<file path="src/rtl/axi_slave_pkg.sv">
// Shared types and constants for the AXI slave write-response path.
package axi_slave_pkg;

  localparam int unsigned ID_W   = 8;
  localparam int unsigned ADDR_W = 32;
  localparam int unsigned DATA_W = 32;
  localparam int unsigned LEN_W  = 4;

  typedef enum logic [1:0] {
    IDLE = 2'd0,
    DATA = 2'd1,
    RESP = 2'd2
  } wr_state_t;

  localparam logic [1:0] RESP_OKAY   = 2'b00;
  localparam logic [1:0] RESP_SLVERR = 2'b10;

  localparam logic [1:0] BURST_FIXED = 2'b00;
  localparam logic [1:0] BURST_INCR  = 2'b01;
  localparam logic [1:0] BURST_WRAP  = 2'b10;

  localparam logic [2:0] SIZE_WORD = 3'b010;

endpackage

</file>
<file path="src/rtl/axi_burst_addr_gen.sv">
// Burst word-address generator: load on AW, step per beat, FIXED holds, INCR wraps modulo memory size.
module axi_burst_addr_gen #(
  parameter int unsigned ADDR_BITS = 14
) (
  input  logic                 ACLK,
  input  logic                 ARESETn,
  input  logic                 load,
  input  logic [ADDR_BITS-1:0] load_addr,
  input  logic                 load_fixed,
  input  logic                 step,
  output logic [ADDR_BITS-1:0] addr
);

  logic fixed_q;

  always_ff @(posedge ACLK) begin
    if (!ARESETn) begin
      addr    <= '0;
      fixed_q <= 1'b0;
    end else if (load) begin
      addr    <= load_addr;
      fixed_q <= load_fixed;
    end else if (step && !fixed_q) begin
      addr <= addr + 1'b1;
    end
  end

endmodule

</file>
<file path="src/rtl/axi_slave_wr_resp.sv">
// Slave-side AXI write responder: one AW + W burst -> memory strobes -> single B response.
// Optional address window check enabled by defining AXI_WR_ADDR_CHECK_EN.
module axi_slave_wr_resp
  import axi_slave_pkg::*;
#(
  parameter logic [31:0] BASE_ADDR     = 32'h0000_0000,
  parameter int unsigned MEM_ADDR_BITS = 14
) (
  input  logic                     ACLK,
  input  logic                     ARESETn,
  input  logic [ID_W-1:0]          AWID,
  input  logic [ADDR_W-1:0]        AWADDR,
  input  logic [LEN_W-1:0]         AWLEN,
  input  logic [2:0]               AWSIZE,
  input  logic [1:0]               AWBURST,
  input  logic                     AWVALID,
  output logic                     AWREADY,
  input  logic [DATA_W-1:0]        WDATA,
  input  logic [3:0]               WSTRB,
  input  logic                     WLAST,
  input  logic                     WVALID,
  output logic                     WREADY,
  output logic [ID_W-1:0]          BID,
  output logic [1:0]               BRESP,
  output logic                     BVALID,
  input  logic                     BREADY,
  output logic                     mem_cs,
  output logic [3:0]               mem_web,
  output logic [MEM_ADDR_BITS-1:0] mem_addr,
  output logic [DATA_W-1:0]        mem_di
);

  wr_state_t  state;
  logic [LEN_W-1:0] len_q;
  logic [LEN_W-1:0] beat_cnt;
  logic             aw_err;
  logic             len_err;
  logic             range_err;
  logic             aw_hs;
  logic             beat;
  logic             wr_en;
  logic [MEM_ADDR_BITS-1:0] cur_addr;

`ifdef AXI_WR_ADDR_CHECK_EN
  localparam logic [32:0] WIN_BYTES = 33'd4 << MEM_ADDR_BITS;
  logic [31:0] aw_offset;
  assign aw_offset = AWADDR - BASE_ADDR;
  assign range_err = (AWADDR < BASE_ADDR) || ({1'b0, aw_offset} >= WIN_BYTES);
`else
  assign range_err = 1'b0;
`endif

  assign aw_hs = AWVALID && AWREADY;
  assign beat  = WVALID && WREADY;
  // Address/size errors gate the memory port; WLAST mismatches only affect BRESP.
  assign wr_en = beat && !aw_err;

  assign mem_cs   = wr_en;
  assign mem_web  = wr_en ? WSTRB : '0;
  assign mem_di   = wr_en ? WDATA : '0;
  assign mem_addr = cur_addr;

  axi_burst_addr_gen #(
    .ADDR_BITS (MEM_ADDR_BITS)
  ) u_addr_gen (
    .ACLK       (ACLK),
    .ARESETn    (ARESETn),
    .load       (aw_hs),
    .load_addr  (MEM_ADDR_BITS'((AWADDR - BASE_ADDR) >> 2)),
    .load_fixed (AWBURST == BURST_FIXED),
    .step       (beat),
    .addr       (cur_addr)
  );

  always_ff @(posedge ACLK) begin
    if (!ARESETn) begin
      state    <= IDLE;
      AWREADY  <= 1'b1;
      WREADY   <= 1'b0;
      BVALID   <= 1'b0;
      BRESP    <= RESP_OKAY;
      BID      <= '0;
      len_q    <= '0;
      beat_cnt <= '0;
      aw_err   <= 1'b0;
      len_err  <= 1'b0;
    end else begin
      case (state)
        IDLE: begin
          if (aw_hs) begin
            BID      <= AWID;
            len_q    <= AWLEN;
            beat_cnt <= '0;
            aw_err   <= (AWSIZE != SIZE_WORD) || range_err;
            len_err  <= 1'b0;
            AWREADY  <= 1'b0;
            WREADY   <= 1'b1;
            state    <= DATA;
          end
        end
        DATA: begin
          if (beat) begin
            if (WLAST) begin
              WREADY <= 1'b0;
              BVALID <= 1'b1;
              BRESP  <= (aw_err || len_err || (beat_cnt != len_q)) ? RESP_SLVERR : RESP_OKAY;
              state  <= RESP;
            end else begin
              // Overrun past AWLEN keeps accepting beats until WLAST; counter saturates.
              if (beat_cnt == len_q) len_err <= 1'b1;
              if (beat_cnt != '1) beat_cnt <= beat_cnt + 1'b1;
            end
          end
        end
        RESP: begin
          if (BREADY) begin
            BVALID  <= 1'b0;
            BRESP   <= RESP_OKAY;
            AWREADY <= 1'b1;
            state   <= IDLE;
          end
        end
        default: begin
          state   <= IDLE;
          AWREADY <= 1'b1;
          WREADY  <= 1'b0;
          BVALID  <= 1'b0;
        end
      endcase
    end
  end

endmodule

</file>
<file path="config.mk">
export PLATFORM = ihp-sg13g2
export DESIGN_NAME = axi_slave_wr_resp
export DESIGN_NICKNAME = d
export VERILOG_FILES = /design/src/rtl/axi_slave_pkg.sv /design/src/rtl/axi_burst_addr_gen.sv /design/src/rtl/axi_slave_wr_resp.sv
export SDC_FILE = /design/constraint.sdc
export NUM_CORES = 1
export LEC_CHECK = 0
export ABC_AREA = 1
export BUFFER_PORTS_ARGS = -buffer_cell sg13g2_buf_4
export CAP_MARGIN = 20
export CORE_MARGIN = 25
export CORE_UTILIZATION = 29
export DETAILED_ROUTE_END_ITERATION = 6
export PLACE_DENSITY = 0.65
export SYNTH_ARGS = -nofsm -noshare
export SYNTH_HDL_FRONTEND = slang
export SYNTH_SLANG_ARGS = --single-unit
export TNS_END_PERCENT = 20
</file>
<file path="constraint.sdc">
create_clock -name ACLK -period 4 [get_ports ACLK]
set_clock_uncertainty 0.1 [all_clocks]
set_input_delay 0.4 -clock ACLK [delete_from_list [all_inputs] [get_ports ACLK]]
set_output_delay 0.4 -clock ACLK [all_outputs]
set_load 0.02 [all_outputs]
</file>
==> impl_metrics.toml, run 1 <==
[run_status]
outcome = "finished, final reports clean"

[critical_path]
cp_num_cells = 9
r2r_setup_slack_ps = 2280
path_buf_inv = 6
cp-endpoint = "mem_di[30]"
startpoint = "WVALID"
cpPeakStageDelay_ps = 150
cp-start-kind = "input pin"
critPathArrivalTime_ps = 1430
crit_type = "input pin to output pin"
r2r-end = "u_addr_gen.addr[13]"
worst_ep_required_time_ps = 3500
endpoint_kind = "output pin"
slowest_stage = "buf_1"
path_delay_family = "buffers and inverters"
critPathMaxFanout = 8
rr_worst_depth = 10
path_common_cell = "buf_1"
crit_path_cell_trace = "buf_4 -> nand2_1 -> nor2_1 -> inv_1 -> buf_1 -> buf_1 -> buf_1 -> nor2b_1 -> buf_4"
reg2reg_from = "u_addr_gen.addr[3]"

[placement]
place_ws_ps = 2040
io_buffers = 135
gp_congestion = 0.642
hpwl_um = 10400

[grt]
grt_max_degree = 9
grt_pass1_vias = 2540
grt_remaining_overflow = 0
grt_pass1_wl_um = 18000
grt_use_total_pct = 5.71
grt_antenna_before_repair = 0

[yosys]
synth_area_per_cell_um2 = 14.1
syn-cell-area_um2 = 4050
yosysSeqAreaShare_pct = 47.2
ys_warn_count = 1
synth_cell_types = 25
syn_inst = 287
ys_ff_latch = 39

[sta]
tns_ps = 0
rsz0062_at_grt = "no"
setup_viol = 0
drv_fanout = 0
min_period_over_period_pct = 48.2
min_period_ps = 1930
fmax_mhz = 519
worst_pin_slew_ps = 257
setup_ws_ps = 2070
whs_ps = 192
hold_viol_final = 0
slew_headroom_pct = 89.7
slew_violations = 0

[routing]
avgViaCountPerCell = 5.00
routed_wl_um = 11800
ant_nets = 0
drt_iter0_drc = 181
route.detailed.drc = 0
num_vias = 2384
drt-wirelength-per-cell_um = 24.7
dr.pass1.iters = 5

[clock_tree]
cts.clk_slew.worst_paths_ps = 40
clkSinkCount = 39
cts_resized = 0
clock_latency_ps = 220
clockBufferDepth = 2
cts_post_setup_buffers_inserted = 0
hold_buffers = 0
cts_buffers = 9
htree_num_levels = 3
cts_root_buf = "buf_4"
cts_tree = "built"

[die]
pin_count = 155
num_tap_cells = 0
chipWidth_um = 168
start_util_pct = 30.4
die_h_um = 168
fp.coreArea_um2 = 13300
rows = 30
floorplan.die_area_um2 = 28300

[final_layout]
drive_gt1_share_pct = 31.9
layout_commonest_cell = "buf_4"
fill_cells = 806
syn_to_final_growth_pct = 59.8
mostFrequentLayoutCells = "buf_4 (144), a21oi_1 (42), inv_1 (40)"
diodes = 0
final_nets = 569

[worst_hold_path]
hp-class = "register to register"

[power_and_ir_drop]
peakVddDrop_uv = 1200
p_leak_uw = 0.472
p_per_area_nw_per_um2 = 173

[run]
maxCapViolations = 0
[cell usage after synthesis]
| cell type | n | area [um2] |
|---|---|---|
| a21oi_1 | 42 | 381 |
| dfrbpq_1 | 39 | 1910 |
| inv_1 | 39 | 212 |
| nor2b_1 | 39 | 354 |
| nand2_1 | 21 | 152 |
| o21ai_1 | 21 | 191 |
| buf_1 | 14 | 102 |
| nand3_1 | 14 | 127 |
| nor2_1 | 13 | 94.3 |
| a221oi_1 | 8 | 116 |
| nor3_1 | 8 | 72.6 |
| nand2b_1 | 5 | 45.4 |
| xnor2_1 | 4 | 58.1 |
| a22oi_1 | 3 | 32.5 |
| nand2_2 | 3 | 32.7 |
| nor3_2 | 3 | 49.0 |
| a21o_1 | 2 | 25.4 |
| nor4_1 | 2 | 21.8 |
| a21oi_2 | 1 | 14.5 |
| and2_1 | 1 | 9.07 |
| and4_1 | 1 | 14.5 |
| inv_2 | 1 | 7.26 |
| nand4_1 | 1 | 10.9 |
| tiehi | 1 | 7.26 |
| tielo | 1 | 7.26 |
[worst min-delay path by stage]
stage                  startpoint  cells past startpoint            endpoint
2_1_floorplan             len_err                      2             len_err
3_3_place_gp   u_addr_gen.fixed_q                      2  u_addr_gen.fixed_q
3_5_place_dp   u_addr_gen.fixed_q                      2  u_addr_gen.fixed_q
4_1_cts        u_addr_gen.fixed_q                      2  u_addr_gen.fixed_q
5_1_grt                  AWLEN[2]                      3            len_q[2]
6_report       u_addr_gen.fixed_q                      2  u_addr_gen.fixed_q
[tightest hold or removal path: cells and delay by family (launching register included)]
| family | cells | cell delay (ps) |
|---|---|---|
| AOI/OAI and AO/OA | 1 | 50 |
| buffers and inverters | 1 | 30 |
| DFF | 1 | 180 |
[logic make-up (layout without fill, tap and decap cells)]
logic type | count (synthesis) | count (layout) | synth area share, %
compound gates | 77 | 77 | 18.8
flops | 39 | 39 | 47.2
other cells | 2 | 40 | 0.359
simple gates | 111 | 111 | 24.3
xor+xnor | 4 | 4 | 1.43
buf+inv | 54 | 206 | 7.93
[metrics by stage]
step                instance area [um2]  power (uW)  instances  utilization, %
finish                             6470        1120        477            48.5
CTS                                6470        1130        477            48.5
floorplan                          4320         799        325               -
detailed placement                 6330         958        467            47.5
global route                       6470        1180        477            48.5
global placement                   6330         953        467            47.5
[sequential cells by signal (all words and copies together) (netlist names)]
register            count
AWREADY                 1
BID                     8
BRESP                   1
BVALID                  1
WREADY                  1
aw_err                  1
beat_cnt                4
len_err                 1
len_q                   4
state                   2
u_addr_gen.addr        14
u_addr_gen.fixed_q      1
[routing by layer]
| metal | GRT usage (%) | routed length, um |
|---|---|---|
| Metal4 | 0 | 73 |
| Metal2 | 12.0 | 5170 |
| Metal5 | 0 | 0 |
| Metal3 | 10.9 | 6550 |
[report_power, final]
group | switching (uW) | internal, uW
clock | 86.6 | 83.2
combinational | 162 | 151
sequential | 30.1 | 606
[area by class of cell]
type | count | area (um2) | share of cell area [%]
Clock inverter | 1 | 5.44 | 0.0841
Tie cell | 40 | 290 | 4.49
Inverter | 40 | 220 | 3.39
Multi-Input combinational cell | 192 | 1800 | 27.8
Timing Repair Buffer | 156 | 2110 | 32.6
Sequential cell | 39 | 1910 | 29.5
Clock buffer | 9 | 131 | 2.02
Power figures use the tool's default switching activity.
==> inputs of run 2 (changes only) <==
==> constraint.sdc (replaced) <==
create_clock -name ACLK -period 1.78 [get_ports ACLK]
set_clock_uncertainty 0.1 [all_clocks]
set_input_delay 0.178 -clock ACLK [delete_from_list [all_inputs] [get_ports ACLK]]
set_output_delay 0.178 -clock ACLK [all_outputs]
set_load 0.02 [all_outputs]
==> run 2 against run 1 <==
Net effect: combinational power grew 130%; setup slack worse by 1900 ps; cell area grew 1.3%; global-route usage barely moved; die area is the same; routed wire length increased by 1.6%; utilization grew 0.63 points; final cell count increased by 1.3%; sequential share of layout area fell by 0.38 points; via count grew 2.1%; critical path type is now register to output pin.
==> impl_metrics.toml, run 2 (synthesis results as in run 1) <==
[run_status]
outcome = "finished, final reports clean"

[clock_tree]
cts_buffers = 9
cts_root_buf = "buf_4"
htree_num_levels = 3
clkSinkCount = 39
clockBufferDepth = 2
cts_tree = "built"
cts.clk_slew.worst_paths_ps = 40
clock_latency_ps = 220

[placement]
hpwl_um = 10400
postPlaceCellArea_um2 = 6350
io_buffers = 135
dp.cells = 469
place_ws_ps = 235
gp_congestion = 0.640

[routing]
drt-wirelength-per-cell_um = 24.8
metal4_length_um = 145
drt-metal2-wl_um = 5170
num_vias = 2435
routed_wl_um = 12000
wl_metal3_um = 6670
ant_nets = 0
avgViaCountPerCell = 5.04
route.detailed.drc = 0
drt_iter0_drc = 158
dr.pass1.iters = 4

[power_and_ir_drop]
swShare_pct = 25.0
peakVddDrop_uv = 8390
p_comb_share_pct = 28.5
switchingPower_uw = 631
p_int_uw = 1900
p_per_area_nw_per_um2 = 385
power_frac_seq_pct = 56.6
p_leak_uw = 0.471
clockPowerShare_pct = 14.9

[sta]
slew_violations = 0
setup_ws_ps = 196
worst_pin_slew_ps = 273
min_period_over_period_pct = 89.0
setup_viol = 0
hold_viol_final = 0
min_period_ps = 1580
slew_headroom_pct = 89.1
fmax_mhz = 631
rsz0062_at_grt = "no"
tns_ps = 0
drv_fanout = 0

[final_layout]
mostFrequentLayoutCells = "buf_4 (144), a21oi_1 (42), inv_1 (40)"
top_regs = "u_addr_gen.addr (14), BID (8)"
largest_reg_flops = 14
stdcell_count = 483
max_flop_register = "u_addr_gen.addr"
syn_to_final_growth_pct = 61.9
layout_commonest_cell = "buf_4"
fin_util_pct = 49.1
diodes = 0
final_nets = 575
drive_gt1_share_pct = 31.7
post-route-cell-area_um2 = 6550

[grt]
grt_remaining_overflow = 0
grt_pass1_vias = 2609
grt_use_total_pct = 5.70
grt_pass1_wl_um = 17900
grt_antenna_before_repair = 0
grt_max_degree = 9

[die]
rows = 30
num_tap_cells = 0
floorplan.die_area_um2 = 28300
start_util_pct = 30.4
pin_count = 155
chipWidth_um = 168
fp.coreArea_um2 = 13300
die_h_um = 168

[critical_path]
slowest_stage = "dfrbpq_1"
path_common_cell = "buf_1"
cp-endpoint = "mem_di[24]"
rr_worst_depth = 11
critPathArrivalTime_ps = 1310
crit_path_cell_trace = "nand2_2 -> nor2_1 -> inv_1 -> buf_1 -> buf_1 -> nor2b_1 -> buf_4"
crit_type = "register to output pin"
cp-start-kind = "register"
r2r-end = "u_addr_gen.addr[13]"
startpoint = "WREADY"
endpoint_kind = "output pin"
critPathMaxFanout = 8
r2r_setup_slack_ps = 200
cpPeakStageDelay_ps = 210
worst_ep_required_time_ps = 1500
reg2reg_from = "u_addr_gen.addr[1]"

[run]
maxCapViolations = 0

[worst_hold_path]
worstHoldStart = "AWID[2]"
hp-class = "input pin to register"
-- run 2: repair_timing --
action                                 4_1_cts  5_1_grt
setup buffers                                0        0
endpoints found under the hold margin        0        4
hold buffers                                 0        4
gates resized for setup                      0        1
setup endpoints to repair                    0        8
-- run 2: per-stage QoR --
step / power (uW) / hold WS [ps]
2_1_floorplan: 1800 / 165
3_3_place_gp: 2150 / 175
3_5_place_dp: 2160 / 181
4_1_cts: 2550 / 2.74
5_1_grt: 2670 / 2.10
6_report: 2530 / 15.2
-- run 2: worst max-delay path, delay by kind of cell (launching register included) --
kind,cells,cell delay (ps)
and+or+nand+nor,3,290
buffers and inverters,4,580
DFF,1,210
-- run 2: per-layer routing --
metal	share of wire, %	track usage (%)	vias to the layer above
Metal2	43	11.6	1075
Metal5	0	0	-
Metal4	1.2	0	0
Metal1	-	-	1332
Metal3	56	11.2	28
-- run 2: power by group through the flow --
stage | Combinational (uW) | Clock, uW | Sequential, uW
floorplan | 318 | 0 | 1480
global placement | 705 | 0 | 1440
detailed placement | 715 | 0 | 1440
CTS | 720 | 395 | 1430
global route | 793 | 430 | 1440
finish | 720 | 377 | 1430
-- run 2: how the worst min path moves through the flow --
| stage | to | slack [ps] | cells after the start |
|---|---|---|---|
| after floorplan | len_err | 170 | 2 |
| after global placement | u_addr_gen.fixed_q | 180 | 2 |
| after detailed placement | len_err | 180 | 2 |
| after CTS | BID[5] | 3 | 3 |
| after global routing | BID[1] | 2 | 3 |
| final | BID[2] | 20 | 3 |
-- run 2: area by class of cell --
cell class / instances / area [um2]
Tie cell: 40 / 290
Clock buffer: 9 / 131
Timing Repair Buffer: 162 / 2190
Multi-Input combinational cell: 192 / 1810
Clock inverter: 1 / 5.44
Sequential cell: 39 / 1910
Inverter: 40 / 220
Fill cell: 805 / 6780
==> inputs of run 3 (changes only) <==
--- a/config.mk
+++ b/config.mk
@@ -11,7 +11,7 @@
 export CORE_MARGIN = 25
 export CORE_UTILIZATION = 29
 export DETAILED_ROUTE_END_ITERATION = 6
-export PLACE_DENSITY = 0.65
+export PLACE_DENSITY_LB_ADDON = 0.1
 export SYNTH_ARGS = -nofsm -noshare
 export SYNTH_HDL_FRONTEND = slang
 export SYNTH_SLANG_ARGS = --single-unit
==> run 3 against run 2 <==
Net effect: sequential power about the same; non-clock buffer count up 5; critical path depth unchanged; maximum frequency down 0.18%; sequential cell count unchanged; register-to-register slack better by 30 ps; hold slack about the same; sequential share of layout area down 0.22 points; die area unchanged; total power up 0.46%; count of clock-buffer cells in the layout unchanged; setup slack worse by 2.9 ps.
==> impl_metrics.toml, run 3 (synthesis results as in run 1) <==
[run_status]
outcome = "finished, final reports clean"

[sta]
tns_ps = 0
rsz0062_at_grt = "no"
worst_pin_slew_ps = 221
setup_viol = 0
min_period_over_period_pct = 89.2
drv_fanout = 0
slew_headroom_pct = 91.2
hold_viol_final = 0
fmax_mhz = 630
min_period_ps = 1590
slew_violations = 0

[critical_path]
rr_worst_depth = 11
path_buf_inv = 4
r2r-end = "u_addr_gen.addr[13]"
crit_type = "register to output pin"
cp-start-kind = "register"
path_common_cell = "buf_1"
slowest_stage = "dfrbpq_1"
r2r_setup_slack_ps = 230
cpPeakStageDelay_ps = 210
crit_path_cell_trace = "nand2_1 -> nor2_1 -> inv_1 -> buf_1 -> buf_1 -> nor2b_1 -> buf_4"
reg2reg_from = "u_addr_gen.addr[0]"
path_delay_family = "buffers and inverters"
critPathMaxFanout = 8
critPathArrivalTime_ps = 1310
worst_ep_required_time_ps = 1500
endpoint_kind = "output pin"

[run]
maxCapViolations = 0

[power_and_ir_drop]
total_power_uw = 2540
p_leak_uw = 0.460
p_comb_share_pct = 28.4
swShare_pct = 25.2
switchingPower_uw = 639
peakVddDrop_uv = 6960
p_per_area_nw_per_um2 = 384
p_int_uw = 1900
power_frac_seq_pct = 56.3
clockPowerShare_pct = 15.3

[placement]
gp_congestion = 0.643
io_buffers = 135
hpwl_um = 10500

[final_layout]
max_flop_register = "u_addr_gen.addr"
drive_gt1_share_pct = 31.1
fill_cells = 834
mostFrequentLayoutCells = "buf_4 (144), a21oi_1 (42), inv_1 (40)"
diodes = 0
layout_commonest_cell = "buf_4"
largest_reg_flops = 14
fin_util_pct = 49.5
syn_to_final_growth_pct = 63.2
top_regs = "u_addr_gen.addr (14), BID (8)"
final_nets = 580

[die]
chipWidth_um = 168
die_h_um = 168
num_tap_cells = 0
fp.coreArea_um2 = 13300
start_util_pct = 30.4
rows = 30
pin_count = 155
floorplan.die_area_um2 = 28300

[routing]
route.detailed.drc = 0
ant_nets = 0
avgViaCountPerCell = 4.98
drt_iter0_drc = 139
dr.pass1.iters = 4
drt-wirelength-per-cell_um = 24.8
routed_wl_um = 12100
num_vias = 2430

[worst_hold_path]
min_to = "BID[4]"
worstHoldStart = "AWID[4]"
hp-class = "input pin to register"
holdPathStages = 3

[clock_tree]
htree_num_levels = 3
cts_buffers = 9
clkSinkCount = 39
clockBufferDepth = 2
clock_latency_ps = 230
cts_tree = "built"
cts_root_buf = "buf_4"
cts_post_setup_buffers_inserted = 0
cts.clk_slew.worst_paths_ps = 40

[grt]
grt_max_degree = 9
grt_use_total_pct = 5.80
grt_pass1_wl_um = 17900
grt_pass1_vias = 2551
grt_remaining_overflow = 0
grt_antenna_before_repair = 0
==> run 3: cell types whose count changed in the layout (fill, tap and decap cells not counted) <==
cell and change:
nand2_2 -1, buf_1 +3, nand2_1 +1, dlygate4sd3_1 +2
==> run 3: stage by stage <==
step	cell area, um2	hold slack, ps	instances	setup WS, ps
2_1_floorplan	4320	165	325	325
3_3_place_gp	6370	181	472	307
3_5_place_dp	6370	180	472	274
4_1_cts	6520	2.64	483	160
5_1_grt	6600	0.444	488	16.9
6_report	6600	15.7	488	193
==> run 3: final cells by class <==
class | instances | area, um2 | share of cell area (%)
repair buffers | 167 | 2250 | 34.0
flip-flops and latches | 39 | 1910 | 28.9
tie cells | 40 | 290 | 4.40
inverters | 40 | 220 | 3.32
clock inverters | 1 | 5.44 | 0.0824
clock buffers | 9 | 131 | 1.98
multi-input cells | 192 | 1800 | 27.3
==> run 3: metal layers <==
| metal | routed length [um] | share of wire (%) | track usage, % | vias to the layer above |
|---|---|---|---|---|
| Metal1 | - | - | - | 1346 |
| Metal2 | 5230 | 43 | 12.0 | 1057 |
| Metal3 | 6820 | 56 | 11.2 | 27 |
| Metal4 | 72 | 0.59 | 0 | 0 |
| Metal5 | 0 | 0 | 0 | - |
==> run 3: worst max-delay path by stage <==
stage	from	endpoint	cells after the start
finish	WREADY	mem_di[28]	7
global route	WREADY	mem_di[29]	7
CTS	WREADY	mem_di[30]	7
detailed placement	u_addr_gen.addr[0]	u_addr_gen.addr[13]	11
global placement	u_addr_gen.addr[1]	u_addr_gen.addr[13]	11
floorplan	u_addr_gen.addr[1]	u_addr_gen.addr[13]	11
==> run 3: power by group through the flow <==
stage / Clock, uW / Combinational (uW) / Sequential, uW
after floorplan: 0 / 318 / 1480
after global placement: 0 / 714 / 1440
after detailed placement: 0 / 718 / 1440
after CTS: 403 / 722 / 1430
after global routing: 439 / 795 / 1440
final: 388 / 722 / 1430
==> run 3: what timing repair did <==
action | CTS | global route
hold buffers | 1 | 5
endpoints found under the hold margin | 1 | 5
resized for setup | 0 | 0
==> run 3: worst min-delay path: cells and delay by family <==
kind                   cells  cell delay [ps]
AOI/OAI and AO/OA          1               50
buffers and inverters      2               90
